<file path="src/rtl/flash_read_sequencer.sv">
`default_nettype none
// ============================================================================
// Module   : flash_read_sequencer
// Purpose  : SPI-flash READ (0x03) engine for 6809 ROM-window byte reads; CS is
//            held low after a read so the next sequential byte streams on.
// Revision : 1.0  initial release
// ============================================================================
module flash_read_sequencer #(
  parameter int          CLK_DIV     = 1,
  parameter int          ADDR_BITS   = 12,
  parameter logic [23:0] FLASH_BASE  = 24'h000000,
  parameter int          HOLD_CYCLES = 255,
  parameter int          CS_HIGH_MIN = 2
) (
  input  logic        clk,
  input  logic        reset,
  input  logic        i_enable,
  input  logic        i_req,
  input  logic [15:0] i_ADDRESS_BUS,
  output logic [7:0]  o_DATA,
  output logic        o_data_valid,
  output logic        o_busy,
  output logic        o_MemoryReady,
  output logic        o_SPI_CLK,
  output logic        o_SPI_MOSI,
  output logic        o_SPI_CS,
  input  logic        i_SPI_MISO
);

  localparam int c_DIV_W  = (CLK_DIV > 1) ? $clog2(CLK_DIV) : 1;
  localparam int c_IDLE_W = (HOLD_CYCLES > 1) ? $clog2(HOLD_CYCLES + 1) : 1;
  localparam int c_DES_W  = (CS_HIGH_MIN > 1) ? $clog2(CS_HIGH_MIN) : 1;

  localparam logic [c_DIV_W-1:0]  c_DIV_LAST    = c_DIV_W'(CLK_DIV - 1);
  localparam logic [c_IDLE_W-1:0] c_HOLD_LAST   = c_IDLE_W'(HOLD_CYCLES - 1);
  localparam logic [c_DES_W-1:0]  c_DES_LAST    = c_DES_W'(CS_HIGH_MIN - 1);
  localparam logic [15:0]         c_OFFSET_MASK = 16'((32'd1 << ADDR_BITS) - 32'd1);
  localparam logic [7:0]          c_CMD_READ    = 8'h03;

  typedef enum logic [2:0] {
    S_IDLE     = 3'd0,
    S_SETUP    = 3'd1,
    S_CMD      = 3'd2,
    S_DATA     = 3'd3,
    S_HOLD     = 3'd4,
    S_DESELECT = 3'd5
  } state_t;

  state_t              r_state;
  logic                r_cs;
  logic                r_sclk;
  logic                r_mosi;
  logic [7:0]          r_data;
  logic                r_valid;
  logic                r_busy;
  logic                r_mrdy;
  logic [30:0]         r_sh;
  logic [6:0]          r_rx;
  logic [4:0]          r_bit;
  logic [c_DIV_W-1:0]  r_div;
  logic [c_IDLE_W-1:0] r_idle;
  logic [c_DES_W-1:0]  r_dcnt;
  logic [23:0]         r_fa;
  logic [23:0]         r_next_fa;
  logic                r_pend;
  logic [23:0]         r_pend_fa;

  logic [15:0] w_offset;
  logic [23:0] w_fa;
  logic [23:0] w_start_fa;
  logic [31:0] w_start_cmd;
  logic        w_des_done;
  logic        w_start;

  assign w_offset    = i_ADDRESS_BUS & c_OFFSET_MASK;
  assign w_fa        = FLASH_BASE + {8'h00, w_offset};
  assign w_des_done  = (r_dcnt == c_DES_LAST);
  // A request arriving in the last DESELECT cycle overrides the pending slot.
  assign w_start_fa  = (r_state == S_DESELECT && !i_req) ? r_pend_fa : w_fa;
  assign w_start_cmd = {c_CMD_READ, w_start_fa};
  assign w_start     = (r_state == S_IDLE && i_req) ||
                       (r_state == S_DESELECT && w_des_done && (r_pend || i_req));

  always_ff @(posedge clk) begin
    if (reset) begin
      r_state   <= S_IDLE;
      r_cs      <= 1'b1;
      r_sclk    <= 1'b0;
      r_mosi    <= 1'b0;
      r_data    <= 8'h00;
      r_valid   <= 1'b0;
      r_busy    <= 1'b0;
      r_mrdy    <= 1'b1;
      r_sh      <= '0;
      r_rx      <= '0;
      r_bit     <= '0;
      r_div     <= '0;
      r_idle    <= '0;
      r_dcnt    <= '0;
      r_fa      <= '0;
      r_next_fa <= '0;
      r_pend    <= 1'b0;
      r_pend_fa <= '0;
    end else if (!i_enable) begin
      r_state <= S_IDLE;
      r_cs    <= 1'b1;
      r_sclk  <= 1'b0;
      r_mosi  <= 1'b0;
      r_valid <= 1'b0;
      r_busy  <= 1'b0;
      r_mrdy  <= 1'b1;
      r_pend  <= 1'b0;
    end else begin
      r_valid <= 1'b0;
      case (r_state)
        S_SETUP: begin
          r_state <= S_CMD;
          r_div   <= '0;
          r_bit   <= '0;
        end
        S_CMD, S_DATA: begin
          if (r_div != c_DIV_LAST) begin
            r_div <= r_div + 1'b1;
          end else begin
            r_div <= '0;
            if (!r_sclk) begin
              r_sclk <= 1'b1;
            end else begin
              r_sclk <= 1'b0;
              r_bit  <= r_bit + 1'b1;
              if (r_state == S_CMD) begin
                r_mosi <= r_sh[30];
                r_sh   <= {r_sh[29:0], 1'b0};
                if (r_bit == 5'd31) begin
                  r_state <= S_DATA;
                  r_mosi  <= 1'b0;
                  r_bit   <= '0;
                end
              end else begin
                r_rx <= {r_rx[5:0], i_SPI_MISO};
                if (r_bit == 5'd7) begin
                  r_state   <= S_HOLD;
                  r_data    <= {r_rx, i_SPI_MISO};
                  r_valid   <= 1'b1;
                  r_busy    <= 1'b0;
                  r_mrdy    <= 1'b1;
                  r_next_fa <= r_fa + 24'd1;
                  r_idle    <= '0;
                end
              end
            end
          end
        end
        S_HOLD: begin
          if (i_req) begin
            r_busy <= 1'b1;
            r_mrdy <= 1'b0;
            if (w_fa == r_next_fa) begin
              // Flash is still streaming: just clock out the next byte.
              r_state <= S_DATA;
              r_fa    <= w_fa;
              r_div   <= '0;
              r_bit   <= '0;
            end else begin
              r_state   <= S_DESELECT;
              r_cs      <= 1'b1;
              r_dcnt    <= '0;
              r_pend    <= 1'b1;
              r_pend_fa <= w_fa;
            end
          end else if (r_idle == c_HOLD_LAST) begin
            r_state <= S_DESELECT;
            r_cs    <= 1'b1;
            r_dcnt  <= '0;
          end else begin
            r_idle <= r_idle + 1'b1;
          end
        end
        S_DESELECT: begin
          if (i_req) begin
            r_pend    <= 1'b1;
            r_pend_fa <= w_fa;
            r_busy    <= 1'b1;
            r_mrdy    <= 1'b0;
          end
          if (w_des_done) r_state <= S_IDLE;
          else            r_dcnt  <= r_dcnt + 1'b1;
        end
        default: r_state <= S_IDLE;
      endcase

      if (w_start) begin
        r_state <= S_SETUP;
        r_cs    <= 1'b0;
        r_sclk  <= 1'b0;
        r_mosi  <= w_start_cmd[31];
        r_sh    <= w_start_cmd[30:0];
        r_fa    <= w_start_fa;
        r_pend  <= 1'b0;
        r_busy  <= 1'b1;
        r_mrdy  <= 1'b0;
      end
    end
  end

  assign o_DATA        = r_data;
  assign o_data_valid  = r_valid;
  assign o_busy        = r_busy;
  assign o_MemoryReady = r_mrdy;
  assign o_SPI_CLK     = r_sclk;
  assign o_SPI_MOSI    = r_mosi;
  assign o_SPI_CS      = r_cs;

endmodule
`default_nettype wire

</file>
<file path="config.mk">
export PLATFORM = ihp-sg13g2
export DESIGN_NAME = flash_read_sequencer
export DESIGN_NICKNAME = d
export VERILOG_FILES = /design/src/rtl/flash_read_sequencer.sv
export SDC_FILE = /design/constraint.sdc
export NUM_CORES = 1
export LEC_CHECK = 0
export ABC_AREA = 1
export BUFFER_PORTS_ARGS = -buffer_cell sg13g2_buf_4
export CELL_PAD_IN_SITES_DETAIL_PLACEMENT = 1
export CELL_PAD_IN_SITES_GLOBAL_PLACEMENT = 1
export CORE_MARGIN = 25
export CORE_UTILIZATION = 45
export CTS_CLUSTER_SIZE = 5
export DETAILED_ROUTE_END_ITERATION = 7
export GPL_TIMING_DRIVEN = 0
export HOLD_SLACK_MARGIN = 0.03
export PLACE_DENSITY = 0.87
export SYNTH_ARGS = -nofsm -noshare
export SYNTH_HDL_FRONTEND = slang
export SYNTH_SLANG_ARGS = --single-unit
</file>
<file path="constraint.sdc">
create_clock -name clk -period 1.5 [get_ports clk]
set_input_delay 0.225 -clock clk [delete_from_list [all_inputs] [get_ports clk]]
set_output_delay 0.225 -clock clk [all_outputs]
set_load 0.01 [all_outputs]
</file>
==> results of run 1 <==
==> kinds of logic after synthesis <==
| group | count (synthesis) | synth area share (%) |
|---|---|---|
| flip-flops | 107 | 51.0 |
| other | 1 | 0.0706 |
| buffers and inverters | 101 | 8.07 |
| AND/OR/NAND/NOR | 287 | 23.3 |
| AO/OA/AOI/OAI | 175 | 15.5 |
| XOR/XNOR | 14 | 1.98 |
==> worst register-to-register path: cells and delay by family (launching register included) <==
| family | cells | stage delay, ns |
|---|---|---|
| DFF | 1 | 0.20 |
| and+or+nand+nor | 4 | 0.39 |
| buffers and inverters | 10 | 0.70 |
| AOI/OAI and AO/OA | 2 | 0.19 |
==> layout by cell type, fill, tap and decap left out <==
master	n
a21o_1	1
a21oi_1	115
a21oi_2	7
and2_1	1
buf_1	86
buf_16	22
buf_2	20
buf_4	43
buf_8	13
dfrbpq_1	97
dfrbpq_2	10
inv_1	55
inv_2	6
inv_4	5
inv_8	1
nand2_1	67
nand2_2	21
nand2b_1	4
nand3_1	37
nand3b_1	2
nand4_1	5
nor2_1	61
nor2_2	15
nor2b_1	5
nor2b_2	7
nor3_1	49
nor3_2	13
o21ai_1	52
tiehi	107
xnor2_1	13
xor2_1	1
==> metal layers <==
layer,vias to the layer above,GRT usage (%)
Metal5,-,0
Metal2,2801,22.6
Metal3,286,12.3
Metal1,2777,-
Metal4,2,0.410
==> power groups by stage <==
stage | registers, mW | logic, mW | clock network [mW]
finish | 4.01 | 0.533 | 2.48
global route | 4.01 | 0.582 | 2.63
CTS | 4.00 | 0.448 | 2.49
detailed placement | 4.04 | 0.428 | 0
global placement | 4.03 | 0.385 | 0
floorplan | 4.03 | 0.273 | 0
==> final cells by class <==
class                      instances  area (sq um)  area share [%]
sequential                       107          5260            38.7
clock inverter                     5          27.2           0.200
multi-input combinational        476          4410            32.4
tie                              107           777            5.71
timing repair buffer             131          1520            11.1
buffer                            36           470            3.46
clock buffer                      17           749            5.51
inverter                          62           388            2.86
==> synthesized netlist by cell type <==
cell type  number
nand2b_1        4
nor3_1         59
nand2_2         7
inv_2           4
inv_4           5
buf_1          16
buf_2          12
nand2_1        81
nand4_1         5
dfrbpq_1      107
a21oi_2         1
nor3_2          3
inv_1          53
nor2_1         69
a21o_1          1
xor2_1          1
o21ai_1        52
a21oi_1       121
nand3_1        37
and2_1          1
nand3b_1        2
buf_8           8
xnor2_1        13
tiehi           1
nor2b_1        12
buf_4           3
nor2_2          7
==> state kept, by name (all words and copies together) (netlist names) <==
register / count
o_MemoryReady: 1
r_fa: 12
r_state: 3
r_rx: 7
o_SPI_MOSI: 1
r_idle: 8
r_bit: 5
o_DATA: 8
r_sh: 31
r_pend_fa: 12
r_pend: 1
o_data_valid: 1
r_dcnt: 1
o_SPI_CLK: 1
o_SPI_CS: 1
r_next_fa: 13
o_busy: 1
==> what timing repair did <==
item / 4_1_cts / 5_1_grt
pin swaps: 11 / 21
setup buffers: 26 / 44
resized for setup: 41 / 83
setup endpoints to repair: 79 / 88
hold buffers: 0 / 0
hold endpoints to repair: 0 / 0
==> worst max-delay path by stage <==
stage / end / slack, ns / depth (start not counted)
6_report: r_next_fa[10] / -0.12 / 16
3_5_place_dp: r_next_fa[7] / -0.76 / 17
5_1_grt: o_DATA[2] / -0.23 / 15
3_3_place_gp: r_fa[3] / -0.006 / 14
2_1_floorplan: r_next_fa[11] / 0.29 / 13
4_1_cts: r_next_fa[7] / -0.02 / 16
==> through the flow <==
stage / hold slack (ns) / utilization, % / power (mW)
finish: 0.0954 / 61.4 / 7.02
global route: 0.0592 / 61.4 / 7.22
CTS: 0.0865 / 58.3 / 6.94
detailed placement: 0.288 / 53.1 / 4.47
global placement: 0.282 / 51.8 / 4.42
floorplan: 0.267 / - / 4.30
==> reports/results.txt, run 1 <==
Setup TNS = -1.39 ns
status = finished, violations left
routed vias = 5866
tap cells = 0
gr usage total = 8.51%
fin area = 13600 sq um
top-area cell type share of the netlist area = 51.0%
crit start category = register
antenna-violating nets left = 0
DPL Wire Length = 18500 um
vias per cell = 6.23
Net Switching = 1.24 mW
Worst path max stage delay = 0.20 ns
share of layout cells above drive strength 1 = 19.4%
post-synthesis cell count = 685
root buf cell = buf_8
top routing layer in use = Metal5
max-fanout violation count = 1
Post-Syn Area per Cell = 15.0 sq um
R2R Path End = r_next_fa[10]
post-synth cell types = 27
cell taking the most area after synthesis = dfrbpq_1
die height = 201 um
First-pass DRT Iterations = 7
DR WL Metal3 = 10900 um
Peak VDD IR = 10.0 mV
Worst Tran Pin Value = 0.277 ns
failing checks = fanout limit, setup timing
Power Dens Cells = 516 nW/um^2
Metal4 routed WL = 2020 um
Initial Util = 46.4%
pin count of the biggest net entering global routing = 17
H-tree levels = 4
Sink Count = 107
final hold violation count = 0
clock power share = 35.3%
Finish-stage setup viols = 32
GRT overflow = 0
post-layout min period = 1.62 ns
CP cell instances = inv_4 -> nor2_2 -> inv_4 -> buf_16 -> nor2_2 -> inv_2 -> nor3_2 -> buf_8 -> inv_8 -> nor2_2 -> buf_8 -> buf_16 -> buf_16 -> buf_16 -> o21ai_1 -> a21oi_1
nets = 959
Worst Skew = 0.0146 ns
pre-CTS setup slack = -0.758 ns
Yosys warning count = 1
Final Non-Filler Cells = 941
MaxCap Viol Count = 0
Skew-Pair Late Insertion Delay = 0.31 ns
Worst-path clk slew = 0.03 ns
Worst Min Path Start = i_SPI_MISO
sequential share of the synthesized area = 51.0%
slowest CP cell = dfrbpq_2
wire per inst = 30.9 um
Final WS setup = -0.115 ns
Critical Path RT = 1.67 ns
FF+latch count, synth = 107
crit path launch = r_state[1]
Die ar. = 40400 sq um
RePlAce Congestion = 0.505
RSZ-0062 raised after global routing = true
Comb power frac = 7.6%
DR DRC count = 0
Hold Crit Class = in -> reg
CTS max path bufs = 2
Placeable Area = 22100 sq um
most used cell, CP = buf_16
WL Metal2 = 16100 um
initial antenna violation count = 0
CP arrival = 1.78 ns
Die X = 201 um
sequential share of power = 57.1%
Hold Path Sink = r_rx[0]
vias in the first global route = 5616
Routed WL = 29000 um
CP delay by family, top = buffers and inverters
Leakage = 511 nW
global-route wire length before repair = 39200 um
CTS buffer count = 17
io pins = 35
R2R Setup Slk = -0.12 ns
Fillers = 1500
Inserted Diodes = 0
Crit Path Max Fanout = 8
CP bufs+invs = 10
reg2reg start = r_state[1]
Critical Path End Type = register
Setup CP Type = reg -> reg
Worst Hold Depth = 3
cell total after placement = 860
Cell Area, Placed = 11800 sq um
Synth area leaders = dfrbpq_1 (51%), a21oi_1 (11%), nand2_1 (5.7%), nor3_1 (5.2%), nor2_1 (4.9%)
switch share = 17.7%
row count = 39
fin crit share = 108%
Mapped Area = 10300 sq um
Initial DRC Count = 584
final slew viol count = 0
fmax = 0.619 GHz
CTS tree = done
relative slew slack = 88.9%
Worst Reg-to-Reg Cells = 16
Synth-to-Final Area Change = 32.3%
P_int = 5.77 mW
IO Port Bufs = 29
Power figures use the tool's default switching activity.
==> run 2, diff against run 1 <==
--- a/config.mk
+++ b/config.mk
@@ -9,6 +9,7 @@
 export BUFFER_PORTS_ARGS = -buffer_cell sg13g2_buf_4
 export CELL_PAD_IN_SITES_DETAIL_PLACEMENT = 1
 export CELL_PAD_IN_SITES_GLOBAL_PLACEMENT = 1
+export CORE_ASPECT_RATIO = 1.1
 export CORE_MARGIN = 25
 export CORE_UTILIZATION = 45
 export CTS_CLUSTER_SIZE = 5
==> constraint.sdc (replaced) <==
create_clock -name clk -period 1.5 [get_ports clk]
set_input_delay 0.225 -clock clk [delete_from_list [all_inputs] [get_ports clk]]
set_output_delay 0.225 -clock clk [all_outputs]
set_load 0.05 [all_outputs]
==> run 2 against run 1 <==
Net effect:
- the run ends with fanout limit unresolved
- register-to-register slack improved by 0.18 ns
- clock skew fell by 0.0084 ns
- critical path depth fell by 2
- critical path type unchanged
- largest cell class unchanged
==> reports/results.txt, run 2 (same netlist as run 1, synthesis figures left out) <==
Cell Area, Placed = 11800 sq um (unchanged)
largest registers = r_sh: 31 flops, r_next_fa: 13 flops (unchanged)
IO Port Bufs = 29 (unchanged)
Initial DRC Count = 406 (was 584)
CP cell instances = inv_4 -> nor2_2 -> inv_4 -> nor2_2 -> inv_2 -> nor3_2 -> buf_8 -> inv_8 -> nor2_2 -> buf_8 -> buf_1 -> buf_8 -> buf_8 -> a21oi_1 (was inv_4 -> nor2_2 -> inv_4 -> buf_16 -> nor2_2 -> inv_2 -> nor3_2 -> buf_8 -> inv_8 -> nor2_2 -> buf_8 -> buf_16 -> buf_16 -> buf_16 -> o21ai_1 -> a21oi_1)
switch share = 17.6% (was 17.7%)
reg2reg start = r_state[1] (unchanged)
Worst Skew = 0.00617 ns (was 0.0146 ns)
tap cells = 0 (unchanged)
CP bufs+invs = 9 (was 10)
Hold Slack = 0.100 ns (was 0.0954 ns)
Largest register FFs = 31 (unchanged)
cell total after placement = 860 (unchanged)
Initial Util = 46.2% (was 46.4%)
nets = 940 (was 959)
most frequent cells in the layout = a21oi_1 (112), tiehi (107), dfrbpq_1 (96) (was a21oi_1 (115), tiehi (107), dfrbpq_1 (97))
vias in the first global route = 5570 (was 5616)
Net Switching = 1.23 mW (was 1.24 mW)
initial antenna violation count = 0 (unchanged)
MaxCap Viol Count = 0 (unchanged)
Routed WL = 26700 um (was 29000 um)
Setup TNS = 0 ns (was -1.39 ns)
Power Dens Cells = 528 nW/um^2 (was 516 nW/um^2)
antenna-violating nets left = 0 (unchanged)
pin count of the biggest net entering global routing = 17 (unchanged)
slowest CP cell = dfrbpq_2 (unchanged)
gr usage total = 8.45% (was 8.51%)
First-pass DRT Iterations = 5 (was 7)
Comb power frac = 7.2% (was 7.6%)
Worst Min Path Start = i_SPI_MISO (unchanged)
multi-input logic area = 4390 sq um (was 4410 sq um)
H-tree levels = 4 (unchanged)
vias per cell = 6.17 (was 6.23)
Worst Tran Pin Value = 0.243 ns (was 0.277 ns)
Worst path max stage delay = 0.20 ns (about the same)
CTS tree = done (unchanged)
GRT overflow = 0 (unchanged)
Die ar. = 40500 sq um (was 40400 sq um)
Peak VDD IR = 17.8 mV (was 10.0 mV)
fmax = 0.697 GHz (was 0.619 GHz)
Synth-to-Final Area Change = 29.0% (was 32.3%)
io pins = 35 (unchanged)
Placeable Area = 22200 sq um (was 22100 sq um)
RePlAce Congestion = 0.472 (was 0.505)
Critical Path End Type = register (unchanged)
Finish-stage setup viols = 0 (was 32)
P_int = 5.76 mW (was 5.77 mW)
Worst-path clk slew = 0.03 ns (about the same)
post-layout min period = 1.44 ns (was 1.62 ns)
Final Non-Filler Cells = 922 (was 941)
final slew viol count = 0 (unchanged)
relative slew slack = 90.3% (was 88.9%)
failing checks = fanout limit (was fanout limit, setup timing)
DPL Wire Length = 18000 um (was 18500 um)
Fillers = 1517 (was 1500)
Final Util = 59.6% (was 61.4%)
RSZ-0062 raised after global routing = true (unchanged)
status = finished, violations left (unchanged)
routed vias = 5691 (was 5866)
Sink Count = 107 (unchanged)
Inserted Diodes = 0 (unchanged)
Critical Path RT = 1.68 ns (was 1.67 ns)
share of layout cells above drive strength 1 = 18.5% (was 19.4%)
Leakage = 534 nW (was 511 nW)
die height = 208 um (was 201 um)
DR DRC count = 0 (unchanged)
# hold bufs at CTS = 0 (unchanged)
Top reg by flops = r_sh (unchanged)
Die X = 194 um (was 201 um)
wire per inst = 28.9 um (was 30.9 um)
Crit Path Max Fanout = 8 (unchanged)
CTS buffer count = 17 (unchanged)
CP delay by family, top = buffers and inverters (unchanged)
Setup CP Type = reg -> reg (unchanged)
CP arrival = 1.61 ns (was 1.78 ns)
sequential share of power = 57.3% (was 57.1%)
Hold Crit Class = in -> reg (unchanged)
most common library cell in the layout ignoring fill and taps = a21oi_1 (unchanged)
crit path launch = r_state[1] (unchanged)
fin area = 13300 sq um (was 13600 sq um)
most used cell, CP = buf_8 (was buf_16)
global-route wire length before repair = 38700 um (was 39200 um)
CTS max path bufs = 2 (unchanged)
row count = 41 (was 39)
root buf cell = buf_8 (unchanged)
FF/Latch Area = 5260 sq um (about the same)
Skew-Pair Late Insertion Delay = 0.30 ns (was 0.31 ns)
max-fanout violation count = 1 (unchanged)
clock power share = 35.5% (was 35.3%)
crit start category = register (unchanged)
final hold violation count = 0 (unchanged)
fin crit share = 95.7% (was 108%)
-- run 2: tightest hold or removal path: stages --
cell and delay (ns):
buf_4 0.06, inv_1 0.03, a21oi_1 0.05
-- run 2: final timing paths --
check | to | cells past startpoint | slack [ns]
max | r_next_fa[3] | 14 | 0.06
min | r_rx[0] | 3 | 0.10
max reg2reg | r_next_fa[3] | 14 | 0.06
min reg2reg | o_DATA[0] | 2 | 0.29
-- run 2: timing repair --
item	in CTS	in global routing
setup buffers	25	24
pin swaps	11	22
endpoints found under the setup margin	77	81
hold endpoints to repair	0	0
gates resized for setup	54	53
-- run 2: cell type report --
class | count | area share (%)
Tie cell | 107 | 5.86
Clock buffer | 17 | 5.66
Multi-Input combinational cell | 476 | 33.1
Buffer | 36 | 3.27
Inverter | 62 | 2.89
Timing Repair Buffer | 112 | 9.28
Clock inverter | 5 | 0.205
Sequential cell | 107 | 39.7
-- run 2: power by group through the flow --
stage	Clock, mW	Sequential, mW	Combinational, mW
3_5_place_dp	0	4.04	0.431
3_3_place_gp	0	4.03	0.392
2_1_floorplan	0	4.03	0.273
4_1_cts	2.48	4.00	0.451
5_1_grt	2.61	4.01	0.557
6_report	2.48	4.01	0.505
-- run 2: routing by layer --
metal,wire length [um],global-route usage (%),vias to the layer above
Metal1,-,-,2744
Metal2,14900,22.8,2704
Metal3,10100,11.8,241
Metal4,1620,0.500,2
Metal5,25,0,-
-- run 2: through the flow --
step	power, mW	setup WS, ns
global route	7.18	-0.0630
detailed placement	4.47	-0.710
floorplan	4.31	0.292
CTS	6.94	-0.0440
finish	6.99	0.0650
global placement	4.43	0.0114
==> run 3, diff against run 2 <==
--- a/config.mk
+++ b/config.mk
@@ -16,7 +16,7 @@
 export DETAILED_ROUTE_END_ITERATION = 7
 export GPL_TIMING_DRIVEN = 0
 export HOLD_SLACK_MARGIN = 0.03
-export PLACE_DENSITY = 0.87
+export PLACE_DENSITY_LB_ADDON = 0.1
 export SYNTH_ARGS = -nofsm -noshare
 export SYNTH_HDL_FRONTEND = slang
 export SYNTH_SLANG_ARGS = --single-unit
==> run 3 against run 2 <==
Net effect:
- setup slack got worse by 0.073 ns
- via count fell by 2.1%
- clock skew grew 0.0011 ns
- die area stayed put
- register-to-register slack got worse by 0.07 ns
- the flow finishes with violations (fanout limit, setup timing)
- clock power about the same
- largest cell class unchanged
- global-route usage is 0.090 points lower
- cell area increased by 0.64%
- utilization increased by 0.38 points
==> reports/results.txt, run 3 (same netlist as run 1, synthesis figures left out) <==
share of layout cells above drive strength 1 = 17.6% (was 18.5%)
Initial DRC Count = 360 (was 406)
RSZ-0062 raised after global routing = true (unchanged)
CTS tree = done (unchanged)
Synth-to-Final Area Change = 29.8% (was 29.0%)
fin crit share = 101% (was 95.7%)
largest registers = r_sh: 31 flops, r_next_fa: 13 flops (unchanged)
Worst-path clk slew = 0.03 ns (about the same)
First-pass DRT Iterations = 7 (was 5)
post-layout min period = 1.51 ns (was 1.44 ns)
tap cells = 0 (unchanged)
MaxCap Viol Count = 0 (unchanged)
GRT overflow = 0 (unchanged)
clock power share = 35.4% (was 35.5%)
reg2reg start = r_state[1] (unchanged)
io pins = 35 (unchanged)
Hold Slack = 0.126 ns (was 0.100 ns)
row count = 41 (unchanged)
Skew-Pair Late Insertion Delay = 0.30 ns (about the same)
Die X = 194 um (unchanged)
Initial Util = 46.2% (unchanged)
crit start category = register (unchanged)
Critical Path RT = 1.68 ns (about the same)
P_int = 5.75 mW (was 5.76 mW)
pin count of the biggest net entering global routing = 17 (unchanged)
Fillers = 1520 (was 1517)
CP arrival = 1.69 ns (was 1.61 ns)
Setup crit end = o_DATA[6] (was r_next_fa[3])
vias per cell = 5.97 (was 6.17)
Top reg by flops = r_sh (unchanged)
Critical Path End Type = register (unchanged)
sequential share of power = 57.6% (was 57.3%)
root buf cell = buf_8 (unchanged)
Sink Count = 107 (unchanged)
relative slew slack = 88.9% (was 90.3%)
Setup CP Type = reg -> reg (unchanged)
vias in the first global route = 5538 (was 5570)
DR DRC count = 0 (unchanged)
Worst Skew = 0.00723 ns (was 0.00617 ns)
Crit Path Max Fanout = 8 (unchanged)
RePlAce Congestion = 0.498 (was 0.472)
Largest register FFs = 31 (unchanged)
most common library cell in the layout ignoring fill and taps = a21oi_1 (unchanged)
R2R Setup Slk = -0.008 ns (was 0.06 ns)
Inserted Diodes = 0 (unchanged)
Peak VDD IR = 7.19 mV (was 17.8 mV)
multi-input logic area = 4360 sq um (was 4390 sq um)
routed vias = 5569 (was 5691)
DPL Wire Length = 18100 um (was 18000 um)
gr usage total = 8.36% (was 8.45%)
Worst Tran Pin Value = 0.278 ns (was 0.243 ns)
Power Dens Cells = 522 nW/um^2 (was 528 nW/um^2)
IO Port Bufs = 29 (unchanged)
antenna-violating nets left = 0 (unchanged)
status = finished, violations left (unchanged)
global-route wire length before repair = 38600 um (was 38700 um)
H-tree levels = 4 (unchanged)
wire per inst = 27.8 um (was 28.9 um)
Placeable Area = 22200 sq um (unchanged)
Overall Power = 6.96 mW (was 6.99 mW)
final slew viol count = 0 (unchanged)
Final Util = 60.0% (was 59.6%)
die height = 208 um (unchanged)
Worst path max stage delay = 0.20 ns (about the same)
failing checks = fanout limit, setup timing (was fanout limit)
most frequent cells in the layout = a21oi_1 (113), tiehi (107), dfrbpq_1 (98) (was a21oi_1 (112), tiehi (107), dfrbpq_1 (96))
slowest CP cell = dfrbpq_2 (unchanged)
CP cell instances = inv_4 -> nor2_2 -> inv_4 -> nor2_2 -> inv_2 -> nor3_2 -> buf_8 -> inv_8 -> nor2_2 -> buf_1 -> inv_2 -> buf_8 -> buf_16 -> o21ai_1 -> a21oi_1 (was inv_4 -> nor2_2 -> inv_4 -> nor2_2 -> inv_2 -> nor3_2 -> buf_8 -> inv_8 -> nor2_2 -> buf_8 -> buf_1 -> buf_8 -> buf_8 -> a21oi_1)
max-fanout violation count = 1 (unchanged)
R2R Path End = o_DATA[6] (was r_next_fa[3])
CTS buffer count = 17 (unchanged)
Final WS setup = -0.00840 ns (was 0.0650 ns)
Hold Crit Class = in -> reg (unchanged)
Finish-stage setup viols = 1 (was 0)
Net Switching = 1.20 mW (was 1.23 mW)
FF/Latch Area = 5260 sq um (about the same)
Worst Reg-to-Reg Cells = 15 (was 14)
Die ar. = 40500 sq um (unchanged)
Comb power frac = 7.0% (was 7.2%)
final hold violation count = 0 (unchanged)
crit path launch = r_state[1] (unchanged)
Leakage = 534 nW (about the same)
initial antenna violation count = 0 (unchanged)
Routed WL = 25900 um (was 26700 um)
switch share = 17.3% (was 17.6%)
most used cell, CP = nor2_2 (was buf_8)
CTS max path bufs = 2 (unchanged)
nets = 951 (was 940)
fmax = 0.663 GHz (was 0.697 GHz)
==> run 3: critical path, delay by kind of cell (launching register included) <==
kind	cells	cell delay [ns]
buffers and inverters	9	0.59
DFF	1	0.20
and+or+nand+nor	4	0.40
AOI/OAI and AO/OA	2	0.18
==> run 3: per-stage QoR <==
stage          cell area [sq um]  setup slack, ns  cells  TNS [ns]
2_1_floorplan              11000            0.292    791         0
3_3_place_gp               11500         -0.00409    820  -0.00409
3_5_place_dp               11800           -0.717    860    -21.78
4_1_cts                    13000          -0.0232    913   -0.0279
5_1_grt                    13300          -0.0667    933    -0.776
6_report                   13300         -0.00840    933  -0.00840
==> run 3: layer usage <==
| metal | global-route usage [%] | vias up | wire (um) | part of all wire [%] |
|---|---|---|---|---|
| Metal5 | 0 | - | 24 | 0.093 |
| Metal4 | 0.233 | 5 | 1150 | 4.4 |
| Metal3 | 11.7 | 182 | 10100 | 39 |
| Metal2 | 22.8 | 2623 | 14700 | 57 |
| Metal1 | - | 2759 | - | - |
==> run 3: worst min-delay path by stage <==
stage                from   endpoint  slack [ns]  depth (start not counted)
2_1_floorplan     r_rx[6]  o_DATA[7]        0.27                          2
4_1_cts        i_SPI_MISO    r_rx[0]        0.07                          3
6_report       i_SPI_MISO    r_rx[0]        0.13                          3
5_1_grt        i_SPI_MISO    r_rx[0]        0.11                          3
3_3_place_gp    o_DATA[0]  o_DATA[0]        0.28                          2
3_5_place_dp    o_DATA[4]  o_DATA[4]        0.28                          2
==> run 3: cell type report <==
cell class / instances / share of cell area, %
clock buffer: 17 / 5.62
timing repair buffer: 122 / 9.97
buffer: 37 / 3.39
tie: 107 / 5.82
clock inverter: 5 / 0.204
sequential: 107 / 39.4
inverter: 62 / 2.88
multi-input combinational: 476 / 32.7
==> run 3: what timing repair did <==
| item | 4_1_cts | 5_1_grt |
|---|---|---|
| endpoints found under the setup margin | 79 | 82 |
| hold buffers | 0 | 0 |
| resized for setup | 50 | 50 |
| setup buffers | 35 | 25 |
| cloned | 0 | 0 |
| pin swaps | 12 | 17 |
==> run 3: power by group through the flow <==
stage,logic (mW),registers [mW],clock network [mW]
after global routing,0.545,4.01,2.60
final,0.490,4.01,2.46
after detailed placement,0.435,4.04,0
after floorplan,0.273,4.03,0
after global placement,0.398,4.03,0
after CTS,0.451,4.00,2.49
